==> config.mk <==
export PLATFORM = ihp-sg13g2
export DESIGN_NAME = series_sequencer
export DESIGN_NICKNAME = d
export VERILOG_FILES = /design/src/rtl/series_sequencer_pkg.sv /design/src/rtl/series_sequencer.sv
export SDC_FILE = /design/constraint.sdc
export NUM_CORES = 1
export LEC_CHECK = 0
export BUFFER_PORTS_ARGS = -buffer_cell sg13g2_buf_4
export CAP_MARGIN = 10
export CORE_MARGIN = 20
export CORE_UTILIZATION = 57
export CTS_BUF_LIST = sg13g2_buf_4 sg13g2_buf_8 sg13g2_buf_16
export DETAILED_ROUTE_END_ITERATION = 12
export PLACE_DENSITY_LB_ADDON = 0.3
export SYNTH_ARGS = -nofsm -noshare
export SYNTH_HDL_FRONTEND = slang
export SYNTH_SLANG_ARGS = --single-unit
==> constraint.sdc <==
create_clock -name clk -period 4.2 [get_ports clk]
set_input_delay 0.21 -clock clk [delete_from_list [all_inputs] [get_ports clk]]
set_output_delay 0.21 -clock clk [all_outputs]
set_load 0.01 [all_outputs]
==> src/rtl/series_sequencer_pkg.sv <==
// Shared types and widths for the series sequencer: FSM state encoding,
// data/address widths and the term-count clamp.
package series_sequencer_pkg;

  localparam int DATA_W = 17;
  localparam int ADDR_W = 4;

  typedef enum logic [2:0] {
    ST_IDLE,
    ST_INIT,
    ST_MUL_X,
    ST_MUL_I,
    ST_MUL_IP,
    ST_NEG,
    ST_ACC,
    ST_DONE
  } state_e;

  // A requested count of zero still evaluates the initial term.
  function automatic logic [ADDR_W-1:0] clamp_terms(input logic [ADDR_W-1:0] n);
    return (n == '0) ? ADDR_W'(1) : n;
  endfunction

endpackage

==> src/rtl/series_sequencer.sv <==
// Power-series term sequencer: steers an external multiply stage through
// term*x, term*rom[k], term*rom[k+1] (and optional negate), accumulating each term.
module series_sequencer
  import series_sequencer_pkg::*;
#(
  parameter logic signed [DATA_W-1:0] TERM_INIT  = 17'sd1,
  parameter bit                       NEG_SERIES = 1'b1
) (
  input  logic                     clk,
  input  logic                     rst,
  input  logic                     start,
  input  logic signed [DATA_W-1:0] x_in,
  input  logic [ADDR_W-1:0]        n_terms,
  input  logic signed [DATA_W-1:0] mult_out,
  output logic                     minus1_en,
  output logic                     x_en,
  output logic                     i_en,
  output logic                     iplus_en,
  output logic signed [DATA_W-1:0] term_out,
  output logic signed [DATA_W-1:0] x_out,
  output logic [ADDR_W-1:0]        rom_addr_i,
  output logic [ADDR_W-1:0]        rom_addr_iplus,
  output logic signed [DATA_W-1:0] result,
  output logic                     busy,
  output logic                     done
);

  state_e                     state_q, state_d;
  logic signed [DATA_W-1:0]   term_q, term_d;
  logic signed [DATA_W-1:0]   sum_q, sum_d;
  logic signed [DATA_W-1:0]   x_q, x_d;
  logic [ADDR_W-1:0]          k_q, k_d;
  logic [ADDR_W-1:0]          n_q, n_d;
  logic                       last_k;

  assign last_k = (ADDR_W'(k_q + 1'b1) == n_q);

  always_ff @(posedge clk) begin
    if (rst) begin
      state_q <= ST_IDLE;
      term_q  <= '0;
      sum_q   <= '0;
      x_q     <= '0;
      k_q     <= '0;
      n_q     <= '0;
    end else begin
      state_q <= state_d;
      term_q  <= term_d;
      sum_q   <= sum_d;
      x_q     <= x_d;
      k_q     <= k_d;
      n_q     <= n_d;
    end
  end

  always_comb begin
    state_d = state_q;
    case (state_q)
      ST_IDLE:   if (start) state_d = ST_INIT;
      ST_INIT:   state_d = ST_ACC;
      ST_MUL_X:  state_d = ST_MUL_I;
      ST_MUL_I:  state_d = ST_MUL_IP;
      ST_MUL_IP: state_d = NEG_SERIES ? ST_NEG : ST_ACC;
      ST_NEG:    state_d = ST_ACC;
      ST_ACC:    state_d = last_k ? ST_DONE : ST_MUL_X;
      ST_DONE:   state_d = ST_IDLE;
      default:   state_d = ST_IDLE;
    endcase
  end

  always_comb begin
    term_d = term_q;
    sum_d  = sum_q;
    x_d    = x_q;
    k_d    = k_q;
    n_d    = n_q;
    case (state_q)
      ST_INIT: begin
        term_d = TERM_INIT;
        sum_d  = '0;
        k_d    = '0;
        x_d    = x_in;
        n_d    = clamp_terms(n_terms);
      end
      ST_MUL_X, ST_MUL_I, ST_MUL_IP, ST_NEG: term_d = mult_out;
      ST_ACC: begin
        sum_d = sum_q + term_q;
        if (!last_k) k_d = k_q + 1'b1;
      end
      default: ;
    endcase
  end

  always_comb begin
    minus1_en      = 1'b0;
    x_en           = 1'b0;
    i_en           = 1'b0;
    iplus_en       = 1'b0;
    busy           = (state_q != ST_IDLE);
    done           = (state_q == ST_DONE);
    rom_addr_i     = k_q;
    // Forced to zero in IDLE so a freshly reset block shows all-zero outputs.
    rom_addr_iplus = (state_q == ST_IDLE) ? '0 : ADDR_W'(k_q + 1'b1);
    case (state_q)
      ST_MUL_X:  x_en      = 1'b1;
      ST_MUL_I:  i_en      = 1'b1;
      ST_MUL_IP: iplus_en  = 1'b1;
      ST_NEG:    minus1_en = 1'b1;
      default: ;
    endcase
  end

  assign term_out = term_q;
  assign x_out    = x_q;
  assign result   = sum_q;

endmodule
---- Word level (Yosys, flattened, before mapping) ----
Cells that the tools add are included.
cells by class
  $add $sub $neg .......................... 2
  equality and inequality tests ........... 10
  multiplexer cells ....................... 13
  reduce and logical (&&, ||, !) cells .... 8
operators with widths
  operator                                                               number
  17-bit one-hot mux with 2 select lines                                 2
  3-bit one-hot mux with 7 select lines                                  1
  17-bit adder                                                           1
  3-bit equality test, second input constant                             4
  4-bit 2-to-1 mux                                                       3
  4-bit one-hot mux with 2 select lines                                  1
  3-bit by 2-bit equality test with 1-bit output, second input constant  2
  3-bit 2-to-1 mux                                                       2
  4-bit by 1-bit adder with 4-bit output, second input constant          1
  4-bit equality test                                                    1
  4-bit logical NOT                                                      1
  1-bit 2-to-1 mux                                                       4
  2-bit != test, second input constant                                   2
  2-bit nonzero test                                                     2
  4-bit OR reduction                                                     1
  3-bit by 1-bit equality test with 1-bit output, second input constant  1
  3-bit logical NOT                                                      1
  3-bit nonzero test                                                     1
  2-bit AND reduction                                                    1
  2-bit OR reduction                                                     1
word-level totals
  register bits ........................... 62
  bits of input ports ..................... 41
  output and inout bits ................... 65
  word-level logic and storage cells ...... 39

---- Depth between registers and ports, before layout ----
Gate-level depths: netlist of run 1.
  depth in word-level cells ............... 4
  depth in mapped cells ................... 11
  mapped depth without buffers ............ 10

---- Worst setup path before layout of run 1 ----
OpenSTA, ideal clock, no wires.
  path type ............................... register to register
  start ................................... register sum_q[6], in the netlist result[6]
  end ..................................... register sum_q[16], in the netlist result[16]
  arrival time ............................ 1,486 ps
  required time ........................... 4,075 ps
  setup slack ............................. 2,589 ps
  cell stages (with the launch flop) ...... 11
  cell sequence ........................... dfrbpq_1 xnor2_1 nor3_1 and2_1 a21oi_1 a22oi_1 o21ai_1 a221oi_1 xnor2_1 mux2_1 a21oi_2
between the ends
  word-level cells in the longest chain between the ends .. 2
ends and longest elaborated chain
  what                                    line                    source
  start, declared                         series_sequencer.sv:30  logic signed [DATA_W-1:0] sum_q, sum_d;
  start signal, assigned                  series_sequencer.sv:49  sum_q <= sum_d;
  17-bit adder                            series_sequencer.sv:87  sum_d = sum_q + term_q;
  17-bit one-hot mux with 2 select lines  series_sequencer.sv:77  case (state_q)
No other way between the ends.
A chain may end at the register's enable or synchronous reset.

---- Worst setup path after layout of run 1 ----
  start ................................... register term_q[0], in the netlist term_out[0]
  end ..................................... register sum_q[16], in the netlist result[16]
between the ends
  word-level cells in the longest chain between the ends .. 2
ends and longest elaborated chain
  what                                    line                    source
  start, declared                         series_sequencer.sv:29  logic signed [DATA_W-1:0] term_q, term_d;
  start signal, assigned                  series_sequencer.sv:48  term_q <= term_d;
  17-bit adder                            series_sequencer.sv:87
  17-bit one-hot mux with 2 select lines  series_sequencer.sv:77
No other way between the ends.

==> key figures, run 1 <==
Place
  – GPL Wtd Cong: 0.5661
  – Placed cell count: 597
  – Port bufs: approximately 110
  – Placed wire-length estimate: between 10000 and 15000 um

Worst hold path
  – Worst min path class: in2reg

Synthesis
  – Avg Cell Area, Syn: 14.95 um^2
  – Seq/Total Area, Yosys: a little under half
  – Mapped cell area: roughly 0.0063 mm^2
  – FF+latch count, synth: 62
  – Total number of yosys warnings: 1
  – Post-synth top flop: dfrbpq_1
  – Synth Instances: between 400 and 500
  – Synth cell types: 31

Floorplan
  – Die Area: approximately 0.021 mm^2
  – Well-tap cell count: 0
  – Top Ports: ~110
  – Standard-cell rows: 27
  – Die Ht: 145.4 um
  – Die W: approximately 150 um
  – Core Footprint: 0.01073 mm^2
  – Starting Density: 59.07%

Final layout
  – Net count, final: 697
  – Commonest non-fill, non-tap cells in the layout: buf_4 (106), nor2_1 (64), nand2_1 (64)
  – Area growth from synthesis to layout: 53.51%
  – ANT cells: 0
  – Share of layout cells above drive strength 1: 19.36%
  – Filler-free cell count of the finished design: 656
  – Most common cell after layout, fill and taps aside: buf_4

Clock network
  – Worst skew pair latency: 0.46 ns
  – CTS root buffer: buf_4
  – CTS sink count: slightly above 60
  – Htree depth: 4
  – CTS tree: done
  – Clock buffer depth: 2
  – Total CTS buffers: 17
  – Clk slew on worst S/H paths: 0.03 ns

STA
  – Slew Viols, Final: 0
  – Period Utilization, post-route: around 47%
  – RSZ-0062 raised after global routing: false
  – Max-fanout violation count: 1
  – Rel. slew slack: 75.52%
  – Fin. Hold Viols: 0
  – Fin crit period: 1.966 ns
  – Final setup violation count: 0
  – Worst-margin pin slew: 0.6139 ns
  – Setup TNS: 0 ns
  – FMAX: 508.8 MHz
  – Skew final: 0.01198 ns

Pwr
  – Lkg Pwr: approximately 170 nW
  – Pwr dens: 213.5 mW/mm^2
  – IR drop worst, VDD: 2208 uV

Critical path
  – CP endpoint kind: flop
  – Critical path data required time: 4.54 ns
  – Path type of the worst setup path: reg2reg
  – Crit path max fanout: 4
  – CP arrival: 2.30 ns
  – Critical Path Source Type: flop

Outcome
  – Status: finished with violations
  – Violated checks: max-fanout violations

Routing
  – Metal3 routed WL: about 7300 um
  – Drt wl/cell: between 20 and 30 um
  – Metal4 WL post-DR: 1752 um
  – DR vias/cell: 6.242
  – Final ANT Viol Nets: 0
  – Total wire length: approximately 19000 um
  – DRC viols: 0
  – Drt first pass iters: 5
  – Top sig layer: Metal5
  – Total number of vias: slightly above 4000
  – Wire length on Metal2: ~9800 um
  – Initial DRC Count: 485

GRT
  – Total GRT Usage: about 12%
  – Remaining Overflow, GRT: 0
  – Vias in the first global route: roughly 4000
  – Largest net degree at the start of global routing: 17
  – Initial antenna violation count: 0
  – First-pass GRT wire length: 28680 um

Run
  – Max Cap Violations: 0
routing by layer:
metal / global-route usage, % / vias up
Metal1: - / 1905
Metal2: 33.40 / 1918
Metal3: 16.14 / 266
Metal4: 1.369 / 6
Metal5: 0 / -
registers in the layout (all words and copies together) (netlist names):
signal / flops
result: 17
term_out: 17
x_out: 17
n_q: 4
rom_addr_i: 4
state_q: 3
cell usage after synthesis, drive strengths merged, types with 11 or more instances:
cell type	number	share of area, %
nor3	20	3.0
nor2	64	7.3
buf	20	2.7
nand2b	11	1.6
o21ai	23	3.3
inv	12	1.0
dfrbpq	62	48
xnor2	13	3.0
a22oi	30	5.1
nand2	64	7.3
a21oi	47	6.8
power by group:
| group | internal [W] | switching [W] | total [W] |
|---|---|---|---|
| clock | 0.000583 | 0.000223 | 0.000806 |
| sequential | 0.000873 | 0.0000442 | 0.000917 |
| combinational | 0.000159 | 0.000195 | 0.000354 |
logic make-up (layout without fill, tap and decap cells):
| logic type | Yosys count | after routing | share of synthesized area, % |
|---|---|---|---|
| xor+xnor | 20 | 20 | 4.581 |
| flops | 62 | 62 | 47.93 |
| other cells | 1 | 62 | 0.1145 |
| mux | 3 | 3 | 0.8590 |
| compound gates | 112 | 112 | 17.85 |
| simple gates | 193 | 193 | 24.74 |
| buf+inv | 33 | 204 | 3.923 |
path summary, 6_finish.rpt:
check / startpoint / end / slack [ns] / cells after the start
max: term_out[0]$_SDFFE_PP0P_ / result[16]$_SDFFE_PP0P_ / 2.23 / 10
min: rst / x_out[6]$_SDFFE_PP0P_ / 0.30 / 3
max reg2reg: term_out[0]$_SDFFE_PP0P_ / result[16]$_SDFFE_PP0P_ / 2.23 / 10
min reg2reg: x_out[6]$_SDFFE_PP0P_ / x_out[6]$_SDFFE_PP0P_ / 0.31 / 2
area by class of cell:
| cell class | count | area, um^2 |
|---|---|---|
| Clock buffer | 17 | 740.3 |
| Clock inverter | 2 | 10.89 |
| Fill cell | 278 | 999.7 |
| Inverter | 12 | 65.32 |
| Multi-Input combinational cell | 328 | 3045 |
| Sequential cell | 62 | 3037 |
| Tie cell | 62 | 450.0 |
| Timing Repair Buffer | 173 | 2380 |
timing repair:
| item | 4_1_cts | 5_1_grt |
|---|---|---|
| setup buffers | 0 | 0 |
| resized for setup | 0 | 0 |
| hold buffers | 40 | 0 |
| endpoints found under the hold margin | 42 | 0 |
per-stage QoR:
| stage | hold WS, ns | power, W | util, % | area, um^2 | worst slack (ns) |
|---|---|---|---|---|---|
| after CTS | 0.2857 | 0.002047 | 90.68 | 9729 | 2.377 |
| final | 0.2957 | 0.002078 | 90.68 | 9729 | 2.235 |
| after floorplan | 0.2857 | 0.001077 | - | 6780 | 2.589 |
| after detailed placement | 0.2945 | 0.001224 | 77.59 | 8324 | 2.425 |
| after global placement | 0.2916 | 0.001213 | 77.59 | 8324 | 2.496 |
| after global routing | 0.2773 | 0.002139 | 90.68 | 9729 | 2.149 |
critical path, cell delays in order (launching register included):
cell and delay, ns:
dfrbpq_1 0.22, and2_1 0.18, a221oi_1 0.16, nor2_1 0.15, a21oi_1 0.09, a22oi_1 0.22
o21ai_1 0.19, a221oi_1 0.23, xnor2_1 0.14, mux2_1 0.19, a21oi_2 0.07
Note: power is estimated with default switching activity, not from simulation.
==> run 2, diff against run 1 <==
Settings changed: CORE_UTILIZATION 57 to 48.
Clock period 4.2 ns to 1.6 ns, I/O delays scaled along.
==> run 2 against run 1 <==
The run ends with max-fanout violations, negative setup slack unresolved; flip-flop and latch count stayed put; clock skew is 0.0086 ns lower; final area rose by 5.2%; register-to-register slack worse by 2.4 ns; maximum frequency grew 11%; global-route usage down 2.3 points; first-iteration DRC count fell by 48%; sequential share of layout area decreased by 1.4 points; worst hold slack worse by 0.12 ns; sequential power increased to 2.6 times the previous value; worst setup slack got worse by 2.4 ns.
==> key figures, run 2 (synthesis gave the netlist of run 1 again) <==
STA
  – FMAX: 565.3 MHz (was 508.8 MHz)
  – Final setup violation count: 6 (was 0)
  – Period Utilization, post-route: 110.6% (was 46.80%)
  – Rel. slew slack: 86.41% (was 75.52%)
  – Skew final: 0.003342 ns (was 0.01198 ns)
  – Fin. Hold Viols: 0 (unchanged)
  – Max-fanout violation count: 1 (unchanged)
  – Worst-margin pin slew: 0.3408 ns (was 0.6139 ns)
  – Fin crit period: 1.769 ns (was 1.966 ns)
  – Final WS setup: -0.1689 ns (was 2.235 ns)
  – Slew Viols, Final: 0 (unchanged)
  – RSZ-0062 raised after global routing: true (was false)

Run
  – Max Cap Violations: 0 (unchanged)

GRT
  – Initial antenna violation count: 0 (unchanged)
  – Vias in the first global route: 3939 (was 3960)
  – First-pass GRT wire length: 26660 um (was 28680 um)
  – Largest net degree at the start of global routing: 17 (unchanged)
  – Total GRT Usage: 9.846% (was 12.13%)
  – Remaining Overflow, GRT: 0 (unchanged)

Routing
  – DRC viols: 0 (unchanged)
  – Drt wl/cell: 24.81 um (was 28.82 um)
  – DR vias/cell: 5.662 (was 6.242)
  – Drt first pass iters: 4 (was 5)
  – Total number of vias: 4054 (was 4095)
  – Total wire length: 17760 um (was 18900 um)
  – Metal4 WL post-DR: 1486 um (was 1752 um)
  – Wire length on Metal2: 9404 um (was 9769 um)
  – Metal3 routed WL: 6872 um (was 7340 um)
  – Initial DRC Count: 250 (was 485)
  – Final ANT Viol Nets: 0 (unchanged)

Clock network
  – Htree depth: 4 (unchanged)
  – CTS tree: done (unchanged)
  – CTS sink count: 62 (unchanged)
  – Clk slew on worst S/H paths: 0.03 ns (about the same)
  – Clock buffer depth: 2 (unchanged)
  – CTS root buffer: buf_4 (unchanged)
  – Worst skew pair latency: 0.45 ns (was 0.46 ns)
  – Total CTS buffers: 17 (unchanged)

Floorplan
  – Well-tap cell count: 0 (unchanged)
  – Die W: 154.9 um (was 145.4 um)
  – Top Ports: 106 (unchanged)
  – Die Area: 0.02400 mm^2 (was 0.02115 mm^2)
  – Core Footprint: 0.01258 mm^2 (was 0.01073 mm^2)
  – Starting Density: 50.40% (was 59.07%)
  – Standard-cell rows: 29 (was 27)
  – Die Ht: 154.9 um (was 145.4 um)

Final layout
  – ANT cells: 0 (unchanged)
  – Final Cell Area: 0.01024 mm^2 (was 0.009729 mm^2)
  – Area growth from synthesis to layout: 61.52% (was 53.51%)
  – Final core utilization: 81.40% (was 90.68%)
  – Share of layout cells above drive strength 1: 21.79% (was 19.36%)
  – Commonest non-fill, non-tap cells in the layout: buf_4 (106), buf_1 (66), nor2_1 (63) (was buf_4 (106), nor2_1 (64), nand2_1 (64))
  – Net count, final: 744 (was 697)
  – Filler-free cell count of the finished design: 716 (was 656)
  – Most common cell after layout, fill and taps aside: buf_4 (unchanged)

Place
  – Port bufs: 105 (unchanged)
  – Placed cell areas: 0.008609 mm^2 (was 0.008324 mm^2)
  – Placed cell count: 635 (was 597)
  – Post-Place Worst Slack: -0.05536 ns (was 2.425 ns)
  – GPL Wtd Cong: 0.5633 (was 0.5661)
  – Placed wire-length estimate: 12590 um (was 11850 um)

Critical path
  – CP Depth: 11 (was 10)
  – Delay-heaviest family, CP: compound AO/OA/AOI/OAI gates (unchanged)
  – Path type of the worst setup path: reg2reg (unchanged)
  – Reg2reg path depth: 11 (was 10)
  – Critical Path Source Type: flop (unchanged)
  – CP endpoint kind: flop (unchanged)
  – Bufs and invs on worst path: 1 (was 0)
  – Crit path max-delay cell type: a221oi_1 (unchanged)
  – Crit path max fanout: 3 (was 4)
  – Critical path data required time: 1.93 ns (was 4.54 ns)
  – Crit-path max cell delay: 0.23 ns (about the same)
  – Crit-path cells: or2_1, a221oi_1, nand3b_1, buf_1, a221oi_1, nand2b_1, a21oi_2, xor2_1, a21o_1, a21oi_2, nor2_1 (was and2_1, a221oi_1, nor2_1, a21oi_1, a22oi_1, o21ai_1, a221oi_1, xnor2_1, mux2_1, a21oi_2)
  – CP arrival: 2.10 ns (was 2.30 ns)

Pwr
  – Lkg Pwr: 245.2 nW (was 170.8 nW)
  – Pwr dens: 535.7 mW/mm^2 (was 213.5 mW/mm^2)
  – Power, Total: 0.005484 W (was 0.002078 W)
  – IR drop worst, VDD: 8043 uV (was 2208 uV)

Worst hold path
  – Worst min path class: in2reg (unchanged)
  – Hold path cells: 3 (unchanged)

Outcome
  – Status: finished with violations (unchanged)
  – Violated checks: max-fanout violations, negative setup slack (was max-fanout violations)
run 2: final cells by class:
type                            count  area, um^2
Timing Repair Buffer              220        2738
Clock buffer                       17       740.3
Tie cell                           62       450.0
Clock inverter                     15       81.65
Multi-Input combinational cell    328        3110
Fill cell                         472        2339
Inverter                           12       65.32
Sequential cell                    62        3052
run 2: tightest hold or removal path, stage by stage:
cell and delay [ns]:
dlygate4sd3_1 0.35, buf_4 0.12, nor2_1 0.04
run 2: where the power goes:
part	internal [W]	switching, W
Sequential	0.00230	0.0000893
Combinational	0.000442	0.000506
Clock	0.00155	0.000599
run 2: path summary, 6_finish.rpt:
| check | from | to | slack, ns |
|---|---|---|---|
| max | result[6]$_SDFFE_PP0P_ | result[11]$_SDFFE_PP0P_ | -0.17 |
| min | rst | result[1]$_SDFFE_PP0P_ | 0.17 |
| max reg2reg | result[6]$_SDFFE_PP0P_ | result[11]$_SDFFE_PP0P_ | -0.17 |
| min reg2reg | x_out[2]$_SDFFE_PP0P_ | x_out[2]$_SDFFE_PP0P_ | 0.30 |
run 2: per-layer routing:
| layer | up-vias | part of all wire, % | global-route usage (%) |
|---|---|---|---|
| Metal3 | 203 | 39 | 13.35 |
| Metal2 | 1832 | 53 | 26.69 |
| Metal5 | - | 0 | 0 |
| Metal4 | 0 | 8.4 | 1.175 |
| Metal1 | 2019 | - | - |
run 2: per-stage QoR:
step | setup TNS [ns] | hold slack [ns]
finish | -0.4986 | 0.1742
global route | -1.387 | 0.1550
CTS | -0.1219 | 0.1566
detailed placement | -0.09822 | 0.2517
global placement | 0 | 0.2512
floorplan | 0 | 0.1858
run 2: repair_timing:
item | in CTS | in global routing
pin swaps | 14 | 17
hold buffers | 40 | 0
resized for setup | 12 | 12
hold endpoints to repair | 50 | 0
setup endpoints to repair | 4 | 9
setup buffers | 3 | 7
==> run 3, diff against run 2 <==
Settings changed: CORE_MARGIN 20 to unset, GPL_TIMING_DRIVEN set to 1.
==> run 3 against run 2 <==
The run still ends with max-fanout violations, negative setup slack unresolved; first-iteration DRC count rose by 13%; combinational power shrank 2.3%; clock skew is 0.0023 ns higher; power is 0.55% lower; worst setup slack improved by 0.11 ns; critical path depth unchanged; global-route usage is 0.31 points higher; worst hold slack got worse by 0.037 ns; sequential share of layout area about the same; die area shrank 6.4%; flip-flop and latch count did not move.
==> key figures, run 3 (synthesis gave the netlist of run 1 again) <==
Floorplan
  – Standard-cell rows: 30 (was 29)
  – Die Ht: 149.9 um (was 154.9 um)
  – Die Area: 0.02247 mm^2 (was 0.02400 mm^2)
  – Well-tap cell count: 0 (unchanged)
  – Starting Density: 48.92% (was 50.40%)
  – Top Ports: 106 (unchanged)
  – Core Footprint: 0.01295 mm^2 (was 0.01258 mm^2)
  – Die W: 149.9 um (was 154.9 um)

Critical path
  – CP Launch Point: result[6]$_SDFFE_PP0P_ (unchanged)
  – Crit path max fanout: 5 (was 3)
  – Crit-path cells: or2_1, a221oi_1, nand3b_1, a221oi_1, buf_1, nor2b_1, a21oi_2, xor2_1, a21o_1, a21oi_2, nor2_2 (was or2_1, a221oi_1, nand3b_1, buf_1, a221oi_1, nand2b_1, a21oi_2, xor2_1, a21o_1, a21oi_2, nor2_1)
  – Bufs and invs on worst path: 1 (unchanged)
  – FF-to-FF setup slack: -0.06 ns (was -0.17 ns)
  – RR Startpoint: result[6]$_SDFFE_PP0P_ (unchanged)
  – Critical Path Source Type: flop (unchanged)
  – Capturing point of the worst reg2reg path: result[11]$_SDFFE_PP0P_ (unchanged)
  – CP Capture Point: result[11]$_SDFFE_PP0P_ (unchanged)
  – Crit-path max cell delay: 0.25 ns (was 0.23 ns)
  – CP arrival: 1.99 ns (was 2.10 ns)
  – Delay-heaviest family, CP: compound AO/OA/AOI/OAI gates (unchanged)
  – CP endpoint kind: flop (unchanged)
  – Path type of the worst setup path: reg2reg (unchanged)
  – Crit path max-delay cell type: a221oi_1 (unchanged)
  – Reg2reg path depth: 11 (unchanged)
  – CP Depth: 11 (unchanged)
  – Critical path data required time: 1.94 ns (was 1.93 ns)

STA
  – Fin crit period: 1.658 ns (was 1.769 ns)
  – Rel. slew slack: 86.45% (was 86.41%)
  – Final WS setup: -0.05770 ns (was -0.1689 ns)
  – Final setup violation count: 4 (was 6)
  – RSZ-0062 raised after global routing: true (unchanged)
  – Hold Slack: 0.1374 ns (was 0.1742 ns)
  – Fin. Hold Viols: 0 (unchanged)
  – FMAX: 603.2 MHz (was 565.3 MHz)
  – Worst-margin pin slew: 0.3398 ns (was 0.3408 ns)
  – Skew final: 0.005617 ns (was 0.003342 ns)
  – Max-fanout violation count: 1 (unchanged)
  – Slew Viols, Final: 0 (unchanged)
  – Period Utilization, post-route: 103.6% (was 110.6%)

Final layout
  – Net count, final: 739 (was 744)
  – Share of layout cells above drive strength 1: 21.10% (was 21.79%)
  – Commonest non-fill, non-tap cells in the layout: buf_4 (106), nand2_1 (64), buf_1 (63) (was buf_4 (106), buf_1 (66), nor2_1 (63))
  – Final Cell Area: 0.01019 mm^2 (was 0.01024 mm^2)
  – Area growth from synthesis to layout: 60.78% (was 61.52%)
  – ANT cells: 0 (unchanged)
  – Final core utilization: 78.66% (was 81.40%)
  – Most common cell after layout, fill and taps aside: buf_4 (unchanged)

Outcome
  – Violated checks: max-fanout violations, negative setup slack (unchanged)
  – Status: finished with violations (unchanged)

GRT
  – Largest net degree at the start of global routing: 17 (unchanged)
  – Vias in the first global route: 3861 (was 3939)
  – Remaining Overflow, GRT: 0 (unchanged)
  – Total GRT Usage: 10.16% (was 9.846%)
  – First-pass GRT wire length: 25780 um (was 26660 um)
  – Initial antenna violation count: 0 (unchanged)

Routing
  – DR vias/cell: 5.487 (was 5.662)
  – Initial DRC Count: 283 (was 250)
  – Final ANT Viol Nets: 0 (unchanged)
  – Total wire length: 16010 um (was 17760 um)
  – Total number of vias: 3901 (was 4054)
  – Drt first pass iters: 4 (unchanged)
  – Drt wl/cell: 22.52 um (was 24.81 um)
  – DRC viols: 0 (unchanged)

Clock network
  – CTS sink count: 62 (unchanged)
  – CTS tree: done (unchanged)
  – Clk slew on worst S/H paths: 0.03 ns (about the same)
  – CTS root buffer: buf_4 (unchanged)
  – Total CTS buffers: 17 (unchanged)
  – Worst skew pair latency: 0.45 ns (about the same)
  – Clock buffer depth: 2 (unchanged)
  – Htree depth: 4 (unchanged)

Place
  – Post-Place Worst Slack: 0.0001825 ns (was -0.05536 ns)
  – GPL Wtd Cong: 0.5276 (was 0.5633)
  – Port bufs: 105 (unchanged)
  – Placed cell areas: 0.008577 mm^2 (was 0.008609 mm^2)
  – Placed wire-length estimate: 11840 um (was 12590 um)

Run
  – Max Cap Violations: 0 (unchanged)

Worst hold path
  – Worst min path class: in2reg (unchanged)

Pwr
  – NetSw: 0.001171 W (was 0.001195 W)
  – Part of the power in registers: 43.7% (was 43.5%)
  – Internal power: 0.004283 W (was 0.004289 W)
  – Clock share of power: 39.3% (was 39.2%)
  – Lkg Pwr: 264.8 nW (was 245.2 nW)
  – Combinational Power Share: 17.0% (was 17.3%)
  – Sw frac: 21.46% (was 21.79%)
  – Pwr dens: 535.2 mW/mm^2 (was 535.7 mW/mm^2)
  – IR drop worst, VDD: 12120 uV (was 8043 uV)
[run 3: cell types whose count changed in the layout (fill, tap and decap cells not counted), moves of 2 or more]
cell / before / now
nor2_2: 1 / 3
dfrbpq_1: 54 / 60
buf_1: 66 / 63
nand2_1: 62 / 64
nand2_2: 2 / 0
dfrbpq_2: 8 / 2
buf_2: 9 / 7
nor2_1: 63 / 61
[run 3: stage by stage]
stage / std cells / setup TNS, ns / power (W)
floorplan: 485 / 0 / 0.002827
global placement: 631 / 0 / 0.003216
detailed placement: 631 / 0 / 0.003243
CTS: 705 / -0.02517 / 0.005468
global route: 711 / -0.8740 / 0.005673
finish: 711 / -0.1520 / 0.005454
[run 3: final cells by class]
| cell class | count | area [um^2] |
|---|---|---|
| flip-flops and latches | 62 | 3041 |
| multi-input cells | 328 | 3114 |
| fillers | 529 | 2765 |
| repair buffers | 215 | 2698 |
| tie cells | 62 | 450.0 |
| clock inverters | 15 | 81.65 |
| clock buffers | 17 | 740.3 |
| inverters | 12 | 65.32 |
[run 3: worst min path at each step]
stage,startpoint,to,slack (ns),cells past startpoint
2_1_floorplan,n_terms[1],n_q[1]$_SDFFE_PP0P_,0.19,2
3_3_place_gp,rst,x_out[6]$_SDFFE_PP0P_,0.23,2
3_5_place_dp,rst,x_out[6]$_SDFFE_PP0P_,0.23,2
4_1_cts,rst,x_out[6]$_SDFFE_PP0P_,0.12,3
5_1_grt,rst,x_out[6]$_SDFFE_PP0P_,0.12,3
6_report,rst,x_out[6]$_SDFFE_PP0P_,0.14,3
[run 3: what timing repair did]
action | 4_1_cts | 5_1_grt
setup buffers | 2 | 6
pin swaps | 7 | 18
endpoints found under the setup margin | 4 | 9
gates resized for setup | 6 | 13
hold endpoints to repair | 44 | 0
hold buffers | 40 | 0
[run 3: power groups by stage]
stage	clock [W]	combinational, W	sequential (W)
after floorplan	0	0.000420	0.00241
after global placement	0	0.000819	0.00240
after detailed placement	0	0.000839	0.00240
after CTS	0.00218	0.000911	0.00238
after global routing	0.00225	0.00102	0.00240
final	0.00215	0.000927	0.00238
[run 3: worst min-delay path, stage by stage]
cell           delay [ns]
dlygate4sd3_1        0.35
buf_4                0.10
a21oi_1              0.03
[run 3: metal layers]
| metal | up-vias | wire, um | global-route usage, % |
|---|---|---|---|
| Metal3 | 153 | 6375 | 13.92 |
| Metal1 | 2012 | - | - |
| Metal5 | - | 0 | 0 |
| Metal2 | 1736 | 8780 | 27.70 |
| Metal4 | 0 | 855 | 0.6590 |
